==> config.mk <==
export PLATFORM = asap7
export DESIGN_NAME = cdc_handshake_tx
export DESIGN_NICKNAME = d
export VERILOG_FILES = /design/src/rtl/cdc_pkg.sv /design/src/rtl/sync_ff_chain.sv /design/src/rtl/cdc_handshake_tx.sv
export SDC_FILE = /design/constraint.sdc
export NUM_CORES = 1
export LEC_CHECK = 0
export BUFFER_PORTS_ARGS = -buffer_cell BUFx4_ASAP7_75t_R
export CAP_MARGIN = 10
export CORE_AREA = 2.5 2.5 7 7.2
export CORNER = WC
export CTS_CLUSTER_SIZE = 20
export DETAILED_ROUTE_END_ITERATION = 10
export DIE_AREA = 0 0 9.5 9.7
export MAX_ROUTING_LAYER = M5
export PLACE_DENSITY_LB_ADDON = 0.15
export SETUP_SLACK_MARGIN = 20.0
export SKIP_CTS_REPAIR_TIMING = 1
export SLEW_MARGIN = 20
export SYNTH_ARGS = -nofsm -noshare
export SYNTH_HDL_FRONTEND = slang
export SYNTH_SLANG_ARGS = --single-unit
==> constraint.sdc <==
# times in ps, capacitances in fF
create_clock -name CLK -period 820 [get_ports CLK]
set_clock_uncertainty 20 [all_clocks]
set_input_delay 41 -clock CLK [delete_from_list [all_inputs] [get_ports CLK]]
set_output_delay 41 -clock CLK [all_outputs]
set_load 2 [all_outputs]
==> src/rtl/cdc_pkg.sv <==
// cdc_pkg: shared types and defaults for the CDC handshake transmit/receive ends.
// Latency: n/a (declarations only).
// Backpressure: n/a.
package cdc_pkg;

   // Handshake phases of the transmit end.
   typedef enum logic [1:0] {
      IDLE   = 2'd0,
      REQ_HI = 2'd1,
      REQ_LO = 2'd2
   } state_e;

   localparam int CDC_DATA_WIDTH_DEF = 8;
   localparam int CDC_NUM_STAGES_DEF = 2;

endpackage

==> src/rtl/sync_ff_chain.sv <==
// sync_ff_chain: plain multi-flop level synchronizer, async active-high reset to 0.
// Latency: NUM_STAGES clk edges from d to q.
// Backpressure: none; level signals only.
// Ports: clk, rst, d (asynchronous level in), q (synchronized level out).
module sync_ff_chain #(
   parameter int NUM_STAGES = 2,
   parameter int WIDTH      = 1
) (
   input  logic             clk,
   input  logic             rst,
   input  logic [WIDTH-1:0] d,
   output logic [WIDTH-1:0] q
);

   logic [NUM_STAGES-1:0][WIDTH-1:0] sync_q;
   logic [NUM_STAGES-1:0][WIDTH-1:0] sync_d;

   // The asynchronous input lands directly on the first flop; no gating in front of it.
   always_comb begin
      sync_d = {sync_q[NUM_STAGES-2:0], d};
   end

   always_ff @(posedge clk or posedge rst) begin
      if (rst) begin
         sync_q <= '0;
      end else begin
         sync_q <= sync_d;
      end
   end

   assign q = sync_q[NUM_STAGES-1];

endmodule

==> src/rtl/cdc_handshake_tx.sv <==
// cdc_handshake_tx: launching-domain end of a 4-phase req/ack CDC handshake.
// Latency: REQ 1 edge after accept; REQ falls / READY returns NUM_STAGES+1 edges after ACK_ASYNC edges.
// Backpressure: READY low while a word is in flight (CDC_TX_SKID_EN: low only while the skid entry is full).
// Ports: CLK, RST (async active-high); DATA_IN/DATA_VALID/READY intake; DATA_OUT/REQ to the
//   destination; ACK_ASYNC from the destination; TX_DONE one-cycle pulse per acknowledged word.
module cdc_handshake_tx
   import cdc_pkg::*;
#(
   parameter int DATA_WIDTH = CDC_DATA_WIDTH_DEF,
   parameter int NUM_STAGES = CDC_NUM_STAGES_DEF
) (
   input  logic                  CLK,
   input  logic                  RST,
   input  logic [DATA_WIDTH-1:0] DATA_IN,
   input  logic                  DATA_VALID,
   output logic                  READY,
   output logic [DATA_WIDTH-1:0] DATA_OUT,
   output logic                  REQ,
   input  logic                  ACK_ASYNC,
   output logic                  TX_DONE
);

   logic ack_s;

   sync_ff_chain #(
      .NUM_STAGES (NUM_STAGES),
      .WIDTH      (1)
   ) u_ack_sync (
      .clk (CLK),
      .rst (RST),
      .d   (ACK_ASYNC),
      .q   (ack_s)
   );

   state_e                state_q, state_d;
   logic                  req_q, req_d;
   logic                  ready_q, ready_d;
   logic                  tx_done_q, tx_done_d;
   logic [DATA_WIDTH-1:0] data_out_q, data_out_d;
   logic                  accept;

   assign accept = DATA_VALID && ready_q;

`ifdef CDC_TX_SKID_EN
   logic [DATA_WIDTH-1:0] buf_q, buf_d;
   logic                  buf_full_q, buf_full_d;
   logic                  drain, direct, store;

   always_comb begin
      state_d    = state_q;
      req_d      = req_q;
      tx_done_d  = 1'b0;
      data_out_d = data_out_q;
      buf_d      = buf_q;
      drain      = 1'b0;
      direct     = 1'b0;
      case (state_q)
         // A buffered word always goes before a new one to keep FIFO order.
         IDLE: begin
            if (!ack_s) begin
               if (buf_full_q)  drain  = 1'b1;
               else if (accept) direct = 1'b1;
            end
         end
         REQ_HI: begin
            if (ack_s) begin
               req_d     = 1'b0;
               tx_done_d = 1'b1;
               state_d   = REQ_LO;
            end
         end
         REQ_LO: begin
            if (!ack_s) begin
               if (buf_full_q) drain   = 1'b1;
               else            state_d = IDLE;
            end
         end
         default: state_d = IDLE;
      endcase
      if (drain || direct) begin
         data_out_d = drain ? buf_q : DATA_IN;
         req_d      = 1'b1;
         state_d    = REQ_HI;
      end
      // Any accepted word not launched directly parks in the buffer, including on a drain edge.
      store = accept && !direct;
      if (store) buf_d = DATA_IN;
      buf_full_d = (buf_full_q && !drain) || store;
      ready_d    = !buf_full_d;
   end

   always_ff @(posedge CLK or posedge RST) begin
      if (RST) begin
         buf_q      <= '0;
         buf_full_q <= 1'b0;
      end else begin
         buf_q      <= buf_d;
         buf_full_q <= buf_full_d;
      end
   end
`else
   always_comb begin
      state_d    = state_q;
      req_d      = req_q;
      ready_d    = ready_q;
      tx_done_d  = 1'b0;
      data_out_d = data_out_q;
      case (state_q)
         IDLE: begin
            if (accept) begin
               data_out_d = DATA_IN;
               req_d      = 1'b1;
               ready_d    = 1'b0;
               state_d    = REQ_HI;
            end else begin
               // A stale ack from the previous exchange blocks new words until it clears.
               ready_d = !ack_s;
            end
         end
         REQ_HI: begin
            if (ack_s) begin
               req_d     = 1'b0;
               tx_done_d = 1'b1;
               state_d   = REQ_LO;
            end
         end
         REQ_LO: begin
            if (!ack_s) begin
               ready_d = 1'b1;
               state_d = IDLE;
            end
         end
         default: state_d = IDLE;
      endcase
   end
`endif

   always_ff @(posedge CLK or posedge RST) begin
      if (RST) begin
         state_q    <= IDLE;
         req_q      <= 1'b0;
         ready_q    <= 1'b0;
         tx_done_q  <= 1'b0;
         data_out_q <= '0;
      end else begin
         state_q    <= state_d;
         req_q      <= req_d;
         ready_q    <= ready_d;
         tx_done_q  <= tx_done_d;
         data_out_q <= data_out_d;
      end
   end

   assign READY    = ready_q;
   assign REQ      = req_q;
   assign TX_DONE  = tx_done_q;
   assign DATA_OUT = data_out_q;

endmodule

==> impl_metrics.csv, run 1 <==
group,metric,value,unit
outcome,status,"finished clean",
synth,yosysUniqueCellTypes,19,
cts,clock_latency,62,ps
finish,final_nets,117,
cts,root_buffer,"BUFx2",
global_routing,grt_max_degree,16,
drt,via_per_inst,5.13,
place,place_congestion,0.513,
setup_path,worstPathArrival,310,ps
floorplan,die_y,9.70,microns
place,port_buffers,22,
cts,cts_buffers,3,
synth,syn_inst,65,
synth,synth_top_cells_by_count,"15 x DFFASRHQNx1, 15 x INVx1, 9 x OA21x2, 4 x OR4x1, 4 x OR4x2",
global_routing,grt_pass1_vias,699,
setup_path,crit_path_max_fanout,10,
sta,fin_crit_sh,0.453,
floorplan,rows,16,
floorplan,core,19.1,sq um
synth,yosys.area.top_type,"DFFASRHQNx1",
sta,period_minus_slack,371,ps
synth,syn_area,10.3,sq um
setup_path,end_kind,"output pin",
global_routing,grt_pass1_wl,332,microns
finish,drive_above_1_share,0.462,
sta,hold_viol,0,
floorplan,start_util,0.537,
synth,seq_area_frac_synth,0.554,
setup_path,reg2regPathDepth,3,
synth,yosys_register_bits,15,
drt,first_iter_violations,41,
floorplan,die_area,92.2,sq um
floorplan,pin_count,23,
cts,clk_pin_slew,40,ps
run,max_cap_violations,0,
cts,cts_max_level,1,
synth,yosysWarnings,1,
drt,num_vias,698,
place,placed_cells,130,
finish,syn_to_final_growth,36.5,%
setup_path,required,759,ps
setup_path,criticalPathCategory,"reg2out",
sta,final_max_slew_viol_count,0,
sta,maxSlewHeadroom,0.401,
drt,drc,0,
synth,synth_ff_type,"DFFASRHQNx1",
place,post-dp-hpwl,174,microns
cts,cts_tree,"done",
sta,fmaxAchievable,2.69,GHz
synth,synth.area.top_cells,"DFFASRHQNx1 55%, OA21x2 8.9%, INVx1 6.4%",
sta,rsz0062_at_grt,"no",
sta,setup_tns,0,ps
setup_path,start_kind,"flip-flop",
power_and_ir_drop,power_density,5960,mW/mm^2
synth,syn_area_per_cell,0.158,sq um
worst_hold_path,hp-class,"in2async",
floorplan,die_w,9.50,microns
sta,setup_viol,0,
cts,clock_path_buffers,2,
drt,wirelength,207,microns
power_and_ir_drop,ir_drop,1.99,mV
global_routing,grt_usage,0.0371,
finish,diodes,0,
drt,firstDrtPassIters,4,
drt,ant_nets,0,
global_routing,grt_overflow,0,
sta,tightest_slew,192,ps
finish,fin_cells,136,
finish,fin_util,0.732,
sta,whs,9.32,ps
synth,synthArstFlopShare,1.00,
finish,fillers,121,
cts,cts_sinks,15,
synth,netlist.area_leader.share,0.554,
power_and_ir_drop,p_total,0.0835,mW
drt,wl_per_cell,1.52,microns
power_and_ir_drop,total_leakage_power,129,nW
-- final timing paths --
path	start	endpoint	slack [ps]
worst max-delay path	READY$_DFFE_PP0P_	READY	449
max in group asynchronous	RST	DATA_OUT[7]$_DFFE_PP0P_	727
min in group CLK	DATA_VALID	READY$_DFFE_PP0P_	11
worst max register to register	READY$_DFFE_PP0P_	DATA_OUT[3]$_DFFE_PP0P_	462
worst min-delay path	RST	u_ack_sync.sync_d[1]$_DFF_PP0_	9
worst min register to register	u_ack_sync.sync_d[1]$_DFF_PP0_	u_ack_sync.q$_DFF_PP0_	46
-- cell type report --
cell class              count  area, sq um  share of cell area
clock buffers               4        0.292              0.0208
inverters                  16        0.846              0.0604
multi-input cells          30         3.21               0.229
flip-flops and latches     15         5.69               0.406
well taps                  32        0.933              0.0666
tie cells                  15        0.656              0.0468
repair buffers             24         2.39               0.171
-- power breakdown --
part           leakage [nW]  internal, mW  switching, mW
sequential             37.3        0.0269        0.00712
clock                  3.77       0.00385        0.00504
combinational          87.4        0.0237         0.0167
total                   129        0.0545         0.0289
-- routing by layer --
metal	part of all wire	up-vias	wire, microns	GRT usage
M1	-	273	-	-
M2	0.30	358	63	0.0497
M3	0.45	46	93	0.0485
M4	0.14	21	28	0.0236
M5	0.10	0	21	0.0211
M6	0	0	0	-
M7	0	-	0	-
-- worst max-delay path: stages (launching register included) --
cell         delay (ps)
DFFASRHQNx1         172
INVx11               26
BUFx4                49
-- logic make-up after synthesis --
kind of cell,Yosys count,share of synthesized area
AOI/OAI and AO/OA,12,0.126
xor gates and xnor gates,1,0.0156
buffers and inverters,19,0.129
other,1,0.00426
DFF,15,0.554
and+or+nand+nor,17,0.170
-- per-stage QoR --
step	area, sq um	worst slack [ps]
detailed placement	13.6	468
global route	14.0	438
floorplan	10.9	512
CTS	13.9	448
global placement	13.6	470
finish	14.0	449
-- flip-flops by register name (all words and copies together) (netlist names) --
| name | cells |
|---|---|
| TX_DONE | 1 |
| REQ | 1 |
| u_ack_sync.q | 1 |
| DATA_OUT | 8 |
| READY | 1 |
| u_ack_sync.sync_d | 1 |
| state_q | 2 |
-- placed cells by master (no fill, tap or decap), types with 2 or more instances in the layout --
master       count
TIEHIx1         15
AND2x2           2
DFFASRHQNx1     15
AND3x1           3
INVx1           15
NAND2x1          2
OR4x2            4
BUFx2            6
OA21x2           9
OR4x1            4
BUFx4           22
Note: power is estimated with default switching activity, not from simulation.
==> run 2, diff against run 1 <==
--- a/config.mk
+++ b/config.mk
@@ -7,11 +7,11 @@
 export LEC_CHECK = 0
 export BUFFER_PORTS_ARGS = -buffer_cell BUFx4_ASAP7_75t_R
 export CAP_MARGIN = 10
-export CORE_AREA = 2.5 2.5 7 7.2
+export CORE_AREA = 2.5 2.5 7.4 7.6
 export CORNER = WC
 export CTS_CLUSTER_SIZE = 20
 export DETAILED_ROUTE_END_ITERATION = 10
-export DIE_AREA = 0 0 9.5 9.7
+export DIE_AREA = 0 0 9.9 10.1
 export MAX_ROUTING_LAYER = M5
 export PLACE_DENSITY_LB_ADDON = 0.15
 export SETUP_SLACK_MARGIN = 20.0
==> constraint.sdc (replaced) <==
# times in ps, capacitances in fF
create_clock -name CLK -period 340 [get_ports CLK]
set_clock_uncertainty 20 [all_clocks]
set_input_delay 17 -clock CLK [delete_from_list [all_inputs] [get_ports CLK]]
set_output_delay 17 -clock CLK [all_outputs]
set_load 2 [all_outputs]
==> impl_metrics.csv, run 2 (synthesis gave the netlist of run 1 again) <==
group,metric,value,unit
outcome,status,"finished clean",
floorplan,die_y,10.1,microns
setup_path,required,356,ps
global_routing,grt_max_degree,16,
setup_path,start_kind,"flip-flop",
power_and_ir_drop,p_total,0.206,mW
cts,cts_max_level,1,
cts,clock_latency,62,ps
place,dp_worst_setup_slack,14.0,ps
finish,syn_to_final_growth,42.6,%
sta,fin_crit_sh,0.916,
drt,drc,0,
global_routing,grt_overflow,0,
drt,via_per_inst,4.90,
drt,wl_per_cell,1.42,microns
floorplan,die_area,100,sq um
power_and_ir_drop,pwr-share-clk,0.105,
global_routing,grt_pass1_wl,338,microns
global_routing,grt_usage,0.0351,
setup_path,reg2regPathDepth,4,
place,post-dp-hpwl,174,microns
run,max_cap_violations,0,
cts,cts_sinks,15,
setup_path,cp.buffers_inverters,2,
sta,rsz0062_at_grt,"no",
setup_path,r2r-end,"DATA_OUT[2]$_DFFE_PP0P_",
setup_path,worstPathArrival,327,ps
worst_hold_path,min_delay_path_depth,4,
worst_hold_path,hp-class,"in2reg",
cts,clock_path_buffers,2,
power_and_ir_drop,switching_power,0.0708,mW
drt,num_vias,715,
setup_path,crit_slowest_cell,"DFFASRHQNx1",
setup_path,end_kind,"flip-flop",
power_and_ir_drop,internal-power,0.135,mW
sta,period_minus_slack,312,ps
floorplan,pin_count,23,
sta,fmaxAchievable,3.21,GHz
finish,final_common_cell,"BUFx4",
worst_hold_path,hp-start,"DATA_VALID",
drt,ant_nets,0,
power_and_ir_drop,total_leakage_power,136,nW
cts,cts_buffers,3,
cts,root_buffer,"BUFx2",
power_and_ir_drop,ir_drop,5.59,mV
finish,final_nets,123,
sta,setup_tns,0,ps
setup_path,rrSetupSlack,28,ps
setup_path,critPathTopFamily,"flip-flops",
place,port_buffers,22,
finish,drive_above_1_share,0.491,
drt,first_iter_violations,31,
cts,clk_pin_slew,40,ps
floorplan,die_w,9.90,microns
setup_path,cp_cell_sequence,"BUFx6f, INVx11, AND4x2, OA21x2",
floorplan,start_util,0.435,
sta,setup_viol,0,
finish,diodes,0,
floorplan,rows,18,
sta,hold_viol,0,
setup_path,worst-path-stages,4,
setup_path,reg2reg_from,"READY$_DFFE_PP0P_",
global_routing,grt_pass1_vias,699,
sta,maxSlewHeadroom,0.406,
finish,largest_reg_flops,8,
power_and_ir_drop,switching_share,0.344,
drt,wirelength,208,microns
power_and_ir_drop,power_density,14100,mW/mm^2
power_and_ir_drop,p_seq_frac,0.359,
sta,setup_slack,28.4,ps
setup_path,crit_path_max_fanout,8,
place,place_congestion,0.516,
drt,firstDrtPassIters,4,
finish,final_cell_mix,"22 x BUFx4, 15 x DFFASRHQNx1, 15 x TIEHIx1, 15 x INVx1, 11 x BUFx2",
floorplan,core,23.6,sq um
sta,tightest_slew,190,ps
sta,final_max_slew_viol_count,0,
worst_hold_path,whs_endpoint,"READY$_DFFE_PP0P_",
setup_path,criticalPathCategory,"reg2reg",
cts,cts_tree,"done",
power_and_ir_drop,combPwrFrac,0.537,
setup_path,critical_path.max_stage_delay,99,ps
run 2: cell count changes in the layout (fill, tap and decap cells not counted), sizes merged:
cell | previous run | this run
BUF | 28 | 34
run 2: metrics by stage:
stage                     hold slack, ps  instances  cell area [sq um]   util
after floorplan                    -21.9         79               10.9      -
after global placement              15.7        136               13.8  0.586
after detailed placement            15.8        136               13.8  0.586
after CTS                          -60.5        140               14.1  0.598
after global routing                5.40        146               14.6  0.620
final                               8.03        146               14.6  0.620
run 2: area by class of cell:
class / count / area, sq um
fillers: 142 / 8.98
flip-flops and latches: 15 / 5.69
multi-input cells: 30 / 3.21
repair buffers: 30 / 2.90
well taps: 36 / 1.05
inverters: 16 / 0.846
tie cells: 15 / 0.656
clock buffers: 4 / 0.292
run 2: worst max path at each step:
stage | from | slack, ps | end
5_1_grt | READY$_DFFE_PP0P_ | 23 | DATA_OUT[2]$_DFFE_PP0P_
3_5_place_dp | READY$_DFFE_PP0P_ | 14 | DATA_OUT[1]$_DFFE_PP0P_
3_3_place_gp | READY$_DFFE_PP0P_ | 15 | DATA_OUT[3]$_DFFE_PP0P_
2_1_floorplan | READY$_DFFE_PP0P_ | 32 | DATA_OUT[0]$_DFFE_PP0P_
4_1_cts | READY$_DFFE_PP0P_ | 9 | DATA_OUT[2]$_DFFE_PP0P_
6_report | READY$_DFFE_PP0P_ | 28 | DATA_OUT[2]$_DFFE_PP0P_
run 2: per-layer routing:
metal	GRT usage	routed length, microns
M2	0.0468	69
M3	0.0476	92
M4	0.0200	23
M5	0.0203	22
M6	-	0
M7	-	0
run 2: power by group through the flow:
stage | logic, mW | registers, mW | clock network, mW
2_1_floorplan | 0.0822 | 0.0739 | 0
3_3_place_gp | 0.105 | 0.0782 | 0
3_5_place_dp | 0.105 | 0.0785 | 0
4_1_cts | 0.106 | 0.0772 | 0.0221
5_1_grt | 0.117 | 0.0751 | 0.0233
6_report | 0.111 | 0.0740 | 0.0216
run 2: worst register-to-register path, stage by stage (launching register included):
cell and delay (ps):
DFFASRHQNx1 99, BUFx6f 40, INVx11 12, AND4x2 70
OA21x2 43
==> run 3, diff against run 2 <==
--- a/config.mk
+++ b/config.mk
@@ -12,8 +12,9 @@
 export CTS_CLUSTER_SIZE = 20
 export DETAILED_ROUTE_END_ITERATION = 10
 export DIE_AREA = 0 0 9.9 10.1
+export HOLD_SLACK_MARGIN = 10.0
 export MAX_ROUTING_LAYER = M5
-export PLACE_DENSITY_LB_ADDON = 0.15
+export PLACE_DENSITY_LB_ADDON = 0.2
 export SETUP_SLACK_MARGIN = 20.0
 export SKIP_CTS_REPAIR_TIMING = 1
 export SLEW_MARGIN = 20
==> impl_metrics.csv, run 3 (synthesis gave the netlist of run 1 again) <==
group,metric,value,unit
outcome,status,"finished clean",
drt,routed-wl-m4,23,microns
drt,ant_nets,0,
floorplan,die_w,9.90,microns
drt,wl_m3,102,microns
floorplan,pin_count,23,
sta,fin_crit_sh,0.957,
finish,fillers,137,
sta,maxSlewHeadroom,0.405,
finish,final_nets,130,
drt,drc,0,
drt,first_iter_violations,25,
global_routing,grt_usage,0.0343,
floorplan,rows,18,
sta,final_max_slew_viol_count,0,
power_and_ir_drop,ir_drop,5.10,mV
place,place_area,13.8,sq um
cts,root_buffer,"BUFx2",
setup_path,criticalPathCategory,"reg2reg",
setup_path,required,355,ps
drt,num_vias,739,
place,placed_cells,136,
power_and_ir_drop,total_leakage_power,142,nW
finish,syn_to_final_growth,47.0,%
sta,setup_tns,0,ps
global_routing,grt_overflow,0,
finish,final_common_cell,"BUFx4",
sta,setup_viol,0,
sta,rsz0062_at_grt,"yes",
drt,via_per_inst,4.83,
cts,cts_max_level,1,
floorplan,core,23.6,sq um
global_routing,grt_pass1_vias,695,
setup_path,end_kind,"flip-flop",
cts,clock_path_buffers,2,
sta,hold_viol,0,
worst_hold_path,hp-class,"in2async",
finish,fin_util,0.639,
sta,fmaxAchievable,3.07,GHz
run,max_cap_violations,0,
setup_path,crit_path_max_fanout,8,
place,port_buffers,22,
global_routing,grt_max_degree,16,
sta,period_minus_slack,325,ps
drt,wl_m2,69,microns
cts,cts_sinks,15,
finish,final_area,15.1,sq um
cts,cts_buffers,3,
setup_path,worstPathArrival,340,ps
cts,clk_pin_slew,39,ps
drt,firstDrtPassIters,3,
floorplan,die_y,10.1,microns
finish,largest_reg_flops,8,
sta,tightest_slew,190,ps
cts,cts_tree,"done",
finish,fin_cells,153,
finish,drive_above_1_share,0.521,
drt,wl_per_cell,1.43,microns
drt,wirelength,219,microns
place,place_congestion,0.527,
place,post-dp-hpwl,176,microns
global_routing,grt_pass1_wl,326,microns
finish,diodes,0,
floorplan,die_area,100,sq um
setup_path,start_kind,"flip-flop",
cts,clock_latency,62,ps
sta,whs,13.3,ps
power_and_ir_drop,power_density,13700,mW/mm^2
floorplan,start_util,0.435,
finish,final_cell_mix,"22 x BUFx4, 18 x BUFx2, 15 x DFFASRHQNx1, 15 x TIEHIx1, 15 x INVx1",
-- run 3: path summary, 6_finish.rpt --
kind | from | end | slack (ps) | cells past startpoint
min in group CLK | DATA_IN[7] | DATA_OUT[7]$_DFFE_PP0P_ | 14 | 3
max reg2reg | READY$_DFFE_PP0P_ | DATA_OUT[4]$_DFFE_PP0P_ | 15 | 3
min | RST | REQ$_DFFE_PP0P_ | 13 | 3
max | READY$_DFFE_PP0P_ | DATA_OUT[4]$_DFFE_PP0P_ | 15 | 3
max in group asynchronous | RST | state_q[1]$_DFFE_PP0P_ | 242 | 3
min reg2reg | u_ack_sync.sync_d[1]$_DFF_PP0_ | u_ack_sync.q$_DFF_PP0_ | 48 | 1
-- run 3: area by class of cell --
type | count | area (sq um) | area share
well taps | 36 | 1.05 | 0.0696
multi-input cells | 30 | 3.21 | 0.213
clock buffers | 4 | 0.292 | 0.0193
repair buffers | 37 | 3.35 | 0.222
flip-flops and latches | 15 | 5.69 | 0.377
tie cells | 15 | 0.656 | 0.0435
inverters | 16 | 0.846 | 0.0560
-- run 3: critical path: stages, from the launching register on --
cell	delay, ps
DFFASRHQNx1	141
INVx11	20
AND4x2	73
OA21x2	43
-- run 3: per-layer routing --
metal  GRT usage  share of wire  up-vias
M4        0.0200           0.11       19
M6             -              0        0
M2        0.0440           0.32      381
M1             -              -      299
M7             -              0        -
M3        0.0473           0.47       40
M5        0.0203           0.11        0
-- run 3: power by group --
part / internal [mW] / switching, mW / total, mW
Combinational: 0.0610 / 0.0466 / 0.108
Clock: 0.00929 / 0.0122 / 0.0214
Sequential: 0.0650 / 0.0122 / 0.0772
Total: 0.135 / 0.0710 / 0.206
-- run 3: metrics by stage --
stage / power, mW / setup slack (ps)
detailed placement: 0.184 / 14.9
global route: 0.215 / 11.2
global placement: 0.183 / 15.1
floorplan: 0.156 / 31.7
finish: 0.206 / 14.7
CTS: 0.205 / 7.66
